==> src/rtl/tick_prescaler.sv <==
// Two-stage tick prescaler: a programmable base divisor produces ms ticks, and an optional
// second stage (built only when TICK_PRESCALER_SEC_EN is defined) divides ms ticks into sec ticks.
module tick_prescaler #(
  parameter int CNT_W       = 16,
  parameter int DIV_DEFAULT = 5000,
  parameter int SEC_DIV     = 1000,
  parameter int SEC_W       = 10
) (
  input  logic             clk,
  input  logic             rst,
  input  logic             en,
  input  logic             clr,
  input  logic [CNT_W-1:0] div_val,
  input  logic             div_load,
  output logic             div_ack,
  output logic             ms,
  output logic             sec
);

  logic [CNT_W-1:0] cnt;
  logic [CNT_W-1:0] div_reg;
  logic [CNT_W-1:0] pend_val;
  logic             pend_flag;
  logic [CNT_W-1:0] div_last;
  logic             wrap;

  // A divisor of 0 behaves as 1, so the terminal count is 0 in both cases.
  always_comb begin
    div_last = '0;
    if (div_reg != '0) div_last = div_reg - 1'b1;
    wrap = en && !clr && (cnt == div_last);
  end

  always_ff @(posedge clk or posedge rst) begin
    if (rst) begin
      cnt       <= '0;
      div_reg   <= CNT_W'(DIV_DEFAULT);
      pend_val  <= '0;
      pend_flag <= 1'b0;
      ms        <= 1'b0;
      div_ack   <= 1'b0;
    end else begin
      ms      <= 1'b0;
      div_ack <= 1'b0;
      if (clr) begin
        cnt <= '0;
      end else if (wrap) begin
        cnt <= '0;
        ms  <= 1'b1;
        if (pend_flag) begin
          div_reg   <= pend_val;
          pend_flag <= 1'b0;
          div_ack   <= 1'b1;
        end
      end else if (en) begin
        cnt <= cnt + 1'b1;
      end
      // Placed last so a load on an application edge re-arms the flag for the next wrap.
      if (div_load) begin
        pend_val  <= div_val;
        pend_flag <= 1'b1;
      end
    end
  end

`ifdef TICK_PRESCALER_SEC_EN
  logic [SEC_W-1:0] scnt;

  always_ff @(posedge clk or posedge rst) begin
    if (rst) begin
      scnt <= '0;
      sec  <= 1'b0;
    end else begin
      sec <= 1'b0;
      if (clr) begin
        scnt <= '0;
      end else if (wrap) begin
        if (scnt == SEC_W'(SEC_DIV - 1)) begin
          scnt <= '0;
          sec  <= 1'b1;
        end else begin
          scnt <= scnt + 1'b1;
        end
      end
    end
  end
`else
  logic unused_sec_cfg;
  assign unused_sec_cfg = (SEC_DIV + SEC_W) != 0;
  assign sec = 1'b0;
`endif

endmodule

==> config.mk <==
export PLATFORM = ihp-sg13g2
export DESIGN_NAME = tick_prescaler
export DESIGN_NICKNAME = d
export VERILOG_FILES = /design/src/rtl/tick_prescaler.sv
export SDC_FILE = /design/constraint.sdc
export NUM_CORES = 1
export LEC_CHECK = 0
export ABC_AREA = 1
export BUFFER_PORTS_ARGS = -buffer_cell sg13g2_buf_2
export CELL_PAD_IN_SITES_DETAIL_PLACEMENT = 1
export CELL_PAD_IN_SITES_GLOBAL_PLACEMENT = 2
export CORE_AREA = 22 22 174 147
export CTS_CLUSTER_SIZE = 8
export DETAILED_ROUTE_END_ITERATION = 6
export DIE_AREA = 0 0 196 169
export GPL_TIMING_DRIVEN = 0
export PLACE_DENSITY_LB_ADDON = 0.1
export SLEW_MARGIN = 10
export SYNTH_ARGS = -nofsm -noshare
export SYNTH_HDL_FRONTEND = slang
export SYNTH_SLANG_ARGS = --single-unit
==> constraint.sdc <==
create_clock -name clk -period 2.97 [get_ports clk]
set_input_delay 0.4455 -clock clk [delete_from_list [all_inputs] [get_ports clk]]
set_output_delay 0.4455 -clock clk [all_outputs]
set_load 0.01 [all_outputs]
======== Yosys cells after proc, flatten, opt, wreduce, memory -nomap -nowiden ========
Index checks and enable logic that the tools add are counted.
operators by class
  muxes and demuxes ....................... 12
  bitwise operators ....................... 1
  equality and inequality tests ........... 2
  add/sub/neg operators ................... 2
  reductions and logical operators ........ 8
operator list
  operator                 number
  $mux W16                 4
  $add A16 B1 Y16 const B  1
  $eq A16 B16 Y1           1
  $reduce_bool A16 Y1      1
  $sub A16 B1 Y16 const B  1
  $mux W1                  8
  $reduce_and A3 Y1        1
  $reduce_bool A3 Y1       1
  $logic_and A1 B1 Y1      2
  $ne A2 B1 Y1 const B     1
  $reduce_and A2 Y1        1
  $reduce_bool A2 Y1       1
  $logic_not A1 Y1         1
  $not A1 Y1               1
word-level totals
  output and inout port bits .............. 3
  bits in registers ....................... 51

======== Logic depth before layout (Yosys ltp) ========
Gate-level depths: netlist of the first run.
  depth after elaboration ................. 7
  gate-level depth with buffers ........... 19
  mapped depth without buffers ............ 16

======== Worst setup path before layout of the first run ========
OpenSTA, ideal clock, no wires.
  path kind ............................... reg2reg
  from .................................... register div_reg[0]
  to ...................................... register div_reg[5]
  slack ................................... 736 ps
  arrival time ............................ 2,114 ps
  setup time .............................. 119 ps
  period minus slack after synthesis ...... 2,234 ps
  data required time ...................... 2,851 ps
  cell stages (with the launch flop) ...... 18
  cells stage by stage .................... dfrbpq_1 nor2_2 nand4_1 nor3_2 nand4_1 nor3_2 nand2_2 buf_4 nand2_1 nor2_1 nor3_1 nand3_1 nor2_2 nand3_1 buf_4 buf_4 nand2_1 nand2_1
between the ends
  longest elaborated chain between the ends .. 5
  elaborated cells on any way between the ends .. 6
  classes of those cells .................. add/sub (1); eq/ne (1); mux (1); reduce/logical (3)
ends and longest elaborated chain
  element                                                        RTL line  source
  start, declared                                                21        logic [CNT_W-1:0] div_reg;
  start signal, assigned                                         37        div_reg <= CNT_W'(DIV_DEFAULT);
  start signal, assigned                                         51        div_reg <= pend_val;
  $sub A16 B1 Y16 / $reduce_bool A16 Y1 (equally long branches)  30        if (div_reg != '0) div_last = div_reg - 1'b1;
  $mux W16 (*)                                                   30
  $eq A16 B16 Y1 (*)                                             31        wrap = en && !clr && (cnt == div_last);
  $logic_and A1 B1 Y1 (*)                                        31
  $reduce_and A3 Y1 (no source line) (*)                         -
Mark *: on every way between the ends. The rest lies on a longest branch, timed or not.
A chain may end at the register's enable or synchronous reset.

======== Worst setup path after layout of the first run ========
  from .................................... register div_reg[0]
  to ...................................... register div_reg[7]
The elaborated chain is that of the path after synthesis.

==> flow_metrics.tcl, run 1 <==
set metrics [dict create \
    grt_pass1_vias 3029 \
    place_ws_ns -0.420 \
    path_max_fanout 8 \
    synth_top_area_share_pct 45.7 \
    cts-root-buf "buf_8" \
    powerDensity_nw_per_um2 246 \
    utilization_pct 33.4 \
    yosysTopAreaCell "dfrbpq_1" \
    critPathRequiredTime_ns 3.03 \
    viasPerCell 5.78 \
    wl_per_cell_microns 27.9 \
    vias 2618 \
    hpwl_mm 10.2 \
    die_w_microns 196 \
    clock_latency_ns 0.18 \
    slew_headroom_pct 87.1 \
    synth.most_common_cell "nand2_1" \
    worst_pin_slew_ns 0.324 \
    diodes 0 \
    slowest_delay_ns 0.21 \
    clk_pin_slew_ns 0.03 \
    start_util_pct 29.8 \
    fin_nets 471 \
    crit_slowest_cell "dfrbpq_1" \
    wl_mm 12.6 \
    yosysUniqueCellTypes 25 \
    setup_slack_ns 0.284 \
    fin_skew_ns 0.00458 \
    nFillCells 1385 \
    fin_crit_ns 2.69 \
    syn_area_per_cell_sq_um 14.1 \
    netlist_instances 389 \
    whs_ns 0.296 \
    p_leak_uw 0.743 \
    synth_area_leaders "dfrbpq_1, nand2_1, xnor2_1" \
    cts_inserted_buffers 9 \
    ys_top_cells_by_count "nand2_1, dfrbpq_1, inv_1, nor2_1, nand3_1" \
    grt_overflow 0 \
    hp-class "flop to flop" \
    fp.dieArea_sq_um 33100 \
    area_growth_pct 11.9 \
    cp-startpoint "div_reg[0]" \
    hold_viol 0 \
    die_y_microns 169 \
    yosys_register_bits 51 \
    taps 0 \
    dpl-instance-area_sq_um 5820 \
    portBuffers 21 \
    post-route-period-util_pct 90.4 \
    reg2regPathDepth 22 \
    drv_slew 0 \
    arrival_ns 2.75 \
    r2r_setup_slack_ns 0.28 \
    worst_ir_drop_vdd_mv 4.39 \
    stdcell_count 453 \
    cts_htree_levels 3 \
    grtUsageTotal_pct 5.44 \
    gp_congestion 0.476 \
    outcome "finished clean" \
    max_freq_mhz 372 \
    rows 32 \
    first_pass_iters 4 \
    rsz0062_at_grt "no" \
    hold_path_end "div_reg[2]" \
    startpoint_type "flop" \
    yosysSeqAreaShare_pct 45.7 \
    final_area_sq_um 6120 \
    antenna_found_initial 0 \
    io_pins 24 \
    grt_max_degree 9 \
    cp_cell_sequence "nor2_2, nand4_1, buf_2, nor3_2, nand4_1, buf_2, nor3_2, nand2_2, buf_4, buf_1, nand2_1, nor2_1, nor3_1, nand3_1, nor2_2, buf_2, nand3_1, buf_4, buf_4, buf_1, nand2_1, nand2_1" \
    min_from "div_reg[2]" \
    yosys_warnings 1 \
    drv_fanout 0 \
    path_class "flop to flop" \
    end_kind "flop" \
    synth_area_sq_um 5470 \
    cts_tree "built" \
    core_sq_um 18300 \
    cap_violations 0 \
    setup_viol 0 \
    route.detailed.drc 0 \
    r2r-end "div_reg[7]" \
    whs_path_depth 2 \
    clock_sinks 51 \
    drive_above_1_share_pct 10.6 \
    dr.first_iter.drc_count 74 \
    worstReg2RegStart "div_reg[0]" \
    clk_path_buf_depth 2 \
    antenna_left 0 \
    grt_pass1_wl_mm 19.9 \
    syn_nets 410 \
    ys.flop_type "dfrbpq_1" \
    dp.cells 431 \
]
## layout by cell type, fill, tap and decap left out, types with 2 or more instances in the layout
| cell | n |
|---|---|
| nand2_1 | 104 |
| nand4_1 | 22 |
| nor2_2 | 3 |
| a21o_1 | 2 |
| nand3_1 | 28 |
| a21oi_1 | 11 |
| nand2b_1 | 7 |
| o21ai_1 | 9 |
| nor3_2 | 2 |
| xnor2_1 | 20 |
| buf_1 | 32 |
| buf_2 | 28 |
| nor2b_1 | 3 |
| mux2_1 | 11 |
| and2_1 | 2 |
| dfrbpq_1 | 51 |
| buf_4 | 5 |
| inv_1 | 44 |
| buf_8 | 9 |
| nor3_1 | 22 |
| nor2_1 | 33 |
## where the power goes
part,internal [uW],switching [uW]
sequential,964,18.1
clock,228,189
combinational,44.7,60.9
## worst max-delay path, delay by kind of cell (launching register included)
family,cells,cell delay (ns)
simple gates,14,1.37
buf+inv,8,0.99
flops,1,0.21
## layer usage
metal	track usage, %	wire, microns
Metal3	10.0	6420
Metal5	0	10
Metal2	11.9	6140
Metal4	0	50
## area by class of cell
class | instances | area [sq um] | share of cell area (%)
inverters | 39 | 212 | 3.47
flip-flops and latches | 51 | 2500 | 40.8
multi-input cells | 283 | 2610 | 42.6
clock inverters | 5 | 27.2 | 0.444
plain buffers | 15 | 147 | 2.40
clock buffers | 9 | 212 | 3.47
tie cells | 1 | 7.26 | 0.119
repair buffers | 50 | 412 | 6.73
## worst max path at each step
stage	endpoint
2_1_floorplan	div_reg[5]
3_3_place_gp	div_reg[5]
3_5_place_dp	cnt[4]
4_1_cts	cnt[4]
5_1_grt	div_reg[7]
6_report	div_reg[7]
## through the flow
stage | power [uW] | setup TNS (ns)
after global placement | 1090 | 0
final | 1510 | 0
after floorplan | 1060 | 0
after global routing | 1560 | 0
after detailed placement | 1100 | -8.23
after CTS | 1520 | 0
## cells by family (layout without fill, tap and decap cells)
logic type	Yosys count	in the layout	share of synthesized area [%]
flops	51	51	45.7
buf+inv	54	118	6.56
xor+xnor	21	21	5.57
mux	11	11	3.65
simple gates	229	229	34.6
compound gates	22	22	3.78
other cells	1	1	0.133
## repair_timing
action | in CTS | in global routing
pin swaps | 5 | 2
hold buffers | 0 | 0
cloned | 0 | 0
endpoints found under the setup margin | 31 | 18
gates resized for setup | 0 | 4
setup buffers | 6 | 2
(Power assumes the default switching activity.)
==> run 2, diff against run 1 <==
--- a/config.mk
+++ b/config.mk
@@ -6,13 +6,13 @@
 export NUM_CORES = 1
 export LEC_CHECK = 0
 export ABC_AREA = 1
-export BUFFER_PORTS_ARGS = -buffer_cell sg13g2_buf_2
+export BUFFER_PORTS_ARGS = -buffer_cell sg13g2_buf_1
 export CELL_PAD_IN_SITES_DETAIL_PLACEMENT = 1
 export CELL_PAD_IN_SITES_GLOBAL_PLACEMENT = 2
-export CORE_AREA = 22 22 174 147
+export CORE_AREA = 22 22 163 138
 export CTS_CLUSTER_SIZE = 8
 export DETAILED_ROUTE_END_ITERATION = 6
-export DIE_AREA = 0 0 196 169
+export DIE_AREA = 0 0 185 160
 export GPL_TIMING_DRIVEN = 0
 export PLACE_DENSITY_LB_ADDON = 0.1
 export SLEW_MARGIN = 10
==> flow_metrics.tcl, run 2 (synthesis gave the netlist of run 1 again) <==
set metrics [dict create \
    outcome "finished clean" \
    hold_viol 0 \
    path_class "flop to flop" \
    clock_sinks 51 \
    wl_mm 12.0 \
    utilization_pct 38.2 \
    slew_headroom_pct 89.1 \
    crit_slowest_cell "dfrbpq_1" \
    arrival_ns 2.74 \
    p_leak_uw 0.591 \
    busiest_layer "Metal2" \
    viasPerCell 5.79 \
    whs_path_depth 2 \
    grt_use_metal2_pct 12.9 \
    dp.cells 431 \
    clk_path_buf_depth 2 \
    cts_inserted_buffers 9 \
    cts-root-buf "buf_8" \
    fin_nets 470 \
    hp-class "flop to flop" \
    antenna_left 0 \
    grt_pass1_vias 2963 \
    worst_pin_slew_ns 0.273 \
    slowest_delay_ns 0.21 \
    hpwl_mm 9.60 \
    end_kind "flop" \
    path_max_fanout 8 \
    powerDensity_nw_per_um2 247 \
    fp.dieArea_sq_um 29600 \
    drv_fanout 0 \
    area_growth_pct 11.2 \
    post-route-period-util_pct 90.4 \
    cp.depth 19 \
    cp_num_buf_inv 6 \
    critPathRequiredTime_ns 3.03 \
    grt_max_degree 9 \
    vias 2619 \
    gp_congestion 0.476 \
    grtUsageTotal_pct 5.72 \
    cts_tree "built" \
    clk_pin_slew_ns 0.03 \
    fin_skew_ns 0.00443 \
    wl_per_cell_microns 26.5 \
    clock_latency_ns 0.18 \
    dr.first_iter.drc_count 71 \
    reg2regPathDepth 19 \
    cp_cell_sequence "nor2_2, nand4_1, nor3_2, nand4_1, buf_4, nor3_2, nand2_2, buf_4, buf_2, nand2_1, nand2_1, a21oi_1, nand3_1, nor2_2, buf_1, buf_1, buf_1, nand4_1, nand2_1" \
    grt_overflow 0 \
    drive_above_1_share_pct 5.75 \
    first_pass_iters 4 \
    start_util_pct 34.3 \
    diodes 0 \
    core_sq_um 15900 \
    rows 30 \
    grt_util_metal3_pct 10.2 \
    setup_viol 0 \
    die_y_microns 160 \
    portBuffers 21 \
    drv_slew 0 \
    critical_path.top_delay_family "simple AND/OR/NAND/NOR gates" \
    taps 0 \
    grtUsagemetal4_pct 0 \
    die_w_microns 185 \
    grt_pass1_wl_mm 19.0 \
    cap_violations 0 \
    io_pins 24 \
    worst_ir_drop_vdd_mv 3.20 \
    cts_htree_levels 3 \
    antenna_found_initial 0 \
    startpoint_type "flop" \
    fin_crit_ns 2.68 \
    max_freq_mhz 372 \
    stdcell_count 452 \
    layout_commonest_cell "nand2_1" \
    route.detailed.drc 0 \
    cts_hold_buffers 0 \
    rsz0062_at_grt "no" \
    mostFrequentLayoutCells "nand2_1, buf_1, dfrbpq_1" \
]
-- run 2: cell type report --
class                           count  area (sq um)
Inverter                           39           212
Timing Repair Buffer               49           376
Sequential cell                    51          2500
Buffer                             15           147
Fill cell                        1193          9860
Clock buffer                        9           212
Clock inverter                      5          27.2
Multi-Input combinational cell    283          2610
Tie cell                            1          7.26
-- run 2: worst min-delay path: cells and delay by family, from the launching register on --
kind | cells | cell delay (ns)
flops | 1 | 0.17
buf+inv | 1 | 0.04
compound gates | 1 | 0.05
-- run 2: where the power goes --
part | internal, uW | switching (uW)
registers | 964 | 17.9
logic | 42.2 | 59.6
clock network | 229 | 190
total | 1230 | 268
-- run 2: layer usage --
| metal | share of wire, % | wire (microns) |
|---|---|---|
| Metal5 | 0 | 0 |
| Metal4 | 0.28 | 34 |
| Metal3 | 50 | 6000 |
| Metal2 | 50 | 5950 |
-- run 2: final timing paths --
kind	from	endpoint	slack (ns)
worst max-delay path	div_reg[0]	div_reg[1]	0.29
worst min-delay path	pend_val[3]	pend_val[3]	0.30
worst max register to register	div_reg[0]	div_reg[1]	0.29
worst min register to register	pend_val[3]	pend_val[3]	0.30
max in group asynchronous	rst	pend_val[14]	1.45
min in group asynchronous	rst	cnt[7]	0.63
-- run 2: metrics by stage --
step	hold slack (ns)	setup slack (ns)	total power, uW	instance area, sq um	setup TNS, ns
3_5_place_dp	0.292	-0.380	1090	5780	-5.55
2_1_floorplan	0.266	0.736	1060	5470	0
6_report	0.295	0.285	1500	6090	0
4_1_cts	0.301	0.0351	1520	6060	0
3_3_place_gp	0.289	0.0392	1090	5620	0
5_1_grt	0.318	0.00749	1560	6090	0
-- run 2: repair_timing --
item                       CTS  global route
setup buffers                5             2
pin swaps                    4             3
resized for setup            1             4
setup endpoints to repair   24            18
==> run 3, diff against run 2 <==
--- a/config.mk
+++ b/config.mk
@@ -5,14 +5,13 @@
 export SDC_FILE = /design/constraint.sdc
 export NUM_CORES = 1
 export LEC_CHECK = 0
-export ABC_AREA = 1
 export BUFFER_PORTS_ARGS = -buffer_cell sg13g2_buf_1
 export CELL_PAD_IN_SITES_DETAIL_PLACEMENT = 1
 export CELL_PAD_IN_SITES_GLOBAL_PLACEMENT = 2
-export CORE_AREA = 22 22 163 138
+export CORE_AREA = 22 22 160 136
 export CTS_CLUSTER_SIZE = 8
 export DETAILED_ROUTE_END_ITERATION = 6
-export DIE_AREA = 0 0 185 160
+export DIE_AREA = 0 0 182 158
 export GPL_TIMING_DRIVEN = 0
 export PLACE_DENSITY_LB_ADDON = 0.1
 export SLEW_MARGIN = 10
==> constraint.sdc (replaced) <==
create_clock -name clk -period 2.6 [get_ports clk]
set_input_delay 0.39 -clock clk [delete_from_list [all_inputs] [get_ports clk]]
set_output_delay 0.39 -clock clk [all_outputs]
set_load 0.01 [all_outputs]
==> flow_metrics.tcl, run 3 <==
set metrics [dict create \
    yosysSeqAreaShare_pct 47.6 \
    stdcell_count 364 \
    portBuffers 22 \
    fin_skew_ns 0.0113 \
    setup_viol 0 \
    yosys_warnings 1 \
    layout_commonest_cell "buf_1" \
    powerDensity_nw_per_um2 255 \
    synth.most_common_cell "dfrbpq_1" \
    post-route-period-util_pct 92.2 \
    clk_pin_slew_ns 0.06 \
    clock_sinks 51 \
    synth_top_area_share_pct 47.6 \
    grt_pass1_wl_mm 16.4 \
    die_y_microns 158 \
    first_pass_iters 4 \
    hold_viol 0 \
    grtUsageTotal_pct 5.14 \
    mostFrequentLayoutCells "buf_1, dfrbpq_1, mux2_1" \
    grt_overflow 0 \
    p_int_uw 1240 \
    startpoint_type "flop" \
    area_growth_pct 9.83 \
    io_pins 24 \
    antenna_left 0 \
    critPathRequiredTime_ns 2.72 \
    wl_per_cell_microns 28.6 \
    route.detailed.drc 0 \
    end_kind "flop" \
    syn_area_per_cell_sq_um 17.4 \
    ys_top_cells_by_count "dfrbpq_1, mux2_1, nor2_1, inv_1, o21ai_1" \
    cts_inserted_buffers 9 \
    vias 2307 \
    dr.first_iter.drc_count 127 \
    path_max_fanout 8 \
    outcome "finished clean" \
    synth_area_leaders "dfrbpq_1, mux2_1, o21ai_1" \
    arrival_ns 2.52 \
    power.switching_uw 230 \
    core_sq_um 15100 \
    dp.cells 343 \
    hpwl_mm 8.11 \
    synth_area_sq_um 5240 \
    yosysUniqueCellTypes 31 \
    cts-root-buf "buf_4" \
    cts_tree "built" \
    syn_nets 323 \
    clk_path_buf_depth 2 \
    fp.dieArea_sq_um 28800 \
    yosysTopAreaCell "dfrbpq_1" \
    drv_fanout 0 \
    grt_max_degree 9 \
    rsz0062_at_grt "no" \
    pwr-share-comb_pct 4.1 \
    cap_violations 0 \
    cts_htree_levels 3 \
    slew_headroom_pct 88.1 \
    cts_hold_buffers 0 \
    diodes 0 \
    fin_nets 382 \
    antenna_found_initial 0 \
    viasPerCell 6.34 \
    netlist_instances 302 \
    nFillCells 1062 \
    wl_mm 10.4 \
    drv_slew 0 \
    die_w_microns 182 \
    ys.flop_type "dfrbpq_1" \
    utilization_pct 38.1 \
    fin_crit_ns 2.40 \
    worst_ir_drop_vdd_mv 1.84 \
    start_util_pct 34.7 \
    yosys_register_bits 51 \
    clkPwrFrac_pct 22.0 \
    path_class "flop to flop" \
    gp_congestion 0.482 \
    p_leak_uw 0.575 \
    drive_above_1_share_pct 7.97 \
    final_area_sq_um 5760 \
    seq_power_share_pct 73.9 \
    worst_pin_slew_ns 0.299 \
    place_ws_ns -0.0194 \
    setup_slack_ns 0.202 \
    clock_latency_ns 0.24 \
    fin_total_pwr_uw 1470 \
    grt_pass1_vias 2477 \
    rows 29 \
    taps 0 \
    dpl-instance-area_sq_um 5540 \
    max_freq_mhz 417 \
    netSwitchingFraction_pct 15.7 \
    hp-class "flop to flop" \
]
[run 3: changes by cell type in the layout (fill, tap and decap cells not counted), moves of 7 or more]
| cell | before | now |
|---|---|---|
| buf_8 | 9 | 2 |
| xor2_1 | 1 | 12 |
| nor2_1 | 33 | 23 |
| mux2_1 | 11 | 31 |
| nand4_1 | 22 | 13 |
| xnor2_1 | 20 | 12 |
| nand2_1 | 104 | 13 |
| nor3_1 | 22 | 7 |
| nor4_1 | 1 | 8 |
| nor2_2 | 3 | 10 |
| o21ai_1 | 9 | 20 |
| nand3_1 | 28 | 13 |
| inv_1 | 44 | 26 |
[run 3: path summary, 6_finish.rpt]
kind | start | cells after the start | slack (ns) | endpoint
max in group asynchronous | rst | 6 | 1.26 | cnt[6]
worst max-delay path | div_reg[0] | 14 | 0.20 | div_reg[5]
worst max register to register | div_reg[0] | 14 | 0.20 | div_reg[5]
worst min-delay path | pend_val[7] | 2 | 0.30 | pend_val[7]
min in group asynchronous | rst | 3 | 0.53 | pend_val[8]
worst min register to register | pend_val[7] | 2 | 0.30 | pend_val[7]
[run 3: cell families (layout without fill, tap and decap cells)]
| family | after synthesis | count (layout) | share of synthesized area [%] |
|---|---|---|---|
| and+or+nand+nor | 124 | 124 | 22.8 |
| DFF | 51 | 51 | 47.6 |
| AOI/OAI and AO/OA | 39 | 39 | 7.44 |
| buffers and inverters | 32 | 94 | 4.60 |
| muxes | 31 | 31 | 10.7 |
| xor gates and xnor gates | 24 | 24 | 6.64 |
| other | 1 | 1 | 0.138 |
[run 3: metrics by stage]
| step | hold WS, ns | setup TNS (ns) |
|---|---|---|
| global route | 0.296 | 0 |
| floorplan | 0.265 | 0 |
| finish | 0.300 | 0 |
| global placement | 0.282 | 0 |
| CTS | 0.297 | 0 |
| detailed placement | 0.289 | -0.110 |
[run 3: layout make-up]
type	instances	area, sq um	share of cell area (%)
Inverter	21	114	1.98
Multi-Input combinational cell	218	2500	43.4
Timing Repair Buffer	48	352	6.11
Buffer	11	127	2.21
Clock inverter	5	27.2	0.473
Sequential cell	51	2500	43.4
Tie cell	1	7.26	0.126
Clock buffer	9	131	2.27
[run 3: power groups by stage]
stage                     Clock (uW)  Sequential [uW]  Combinational, uW
final                            323             1080               60.7
after global routing             369             1080               69.3
after CTS                        340             1080               62.3
after detailed placement           0             1100               61.7
after global placement             0             1100               53.9
after floorplan                    0             1100               37.9
[run 3: timing repair]
action / CTS / global route
gates resized for setup: 0 / 1
pin swaps: 1 / 2
setup endpoints to repair: 8 / 8
gates cloned: 0 / 0
setup buffers: 1 / 6
[run 3: critical path, cell delays in order (launching register included)]
cell and delay [ns]:
dfrbpq_1 0.25, nor3_2 0.19, nand4_1 0.17, buf_4 0.11, buf_1 0.15, nor3_2 0.13, buf_2 0.13, mux2_1 0.12
and4_1 0.16, nand4_1 0.15, or3_1 0.17, buf_4 0.11, buf_8 0.09, buf_1 0.18, mux2_1 0.18
[run 3: layer usage]
metal   routed length (microns)  track usage [%]  share of wire (%)  vias to the layer above
Metal1                        -                -                  -                     1219
Metal4                      116                0                1.1                        0
Metal2                     5250             12.2                 50                     1067
Metal3                     5030             8.79                 48                       21
Metal5                        0                0                  0                        -
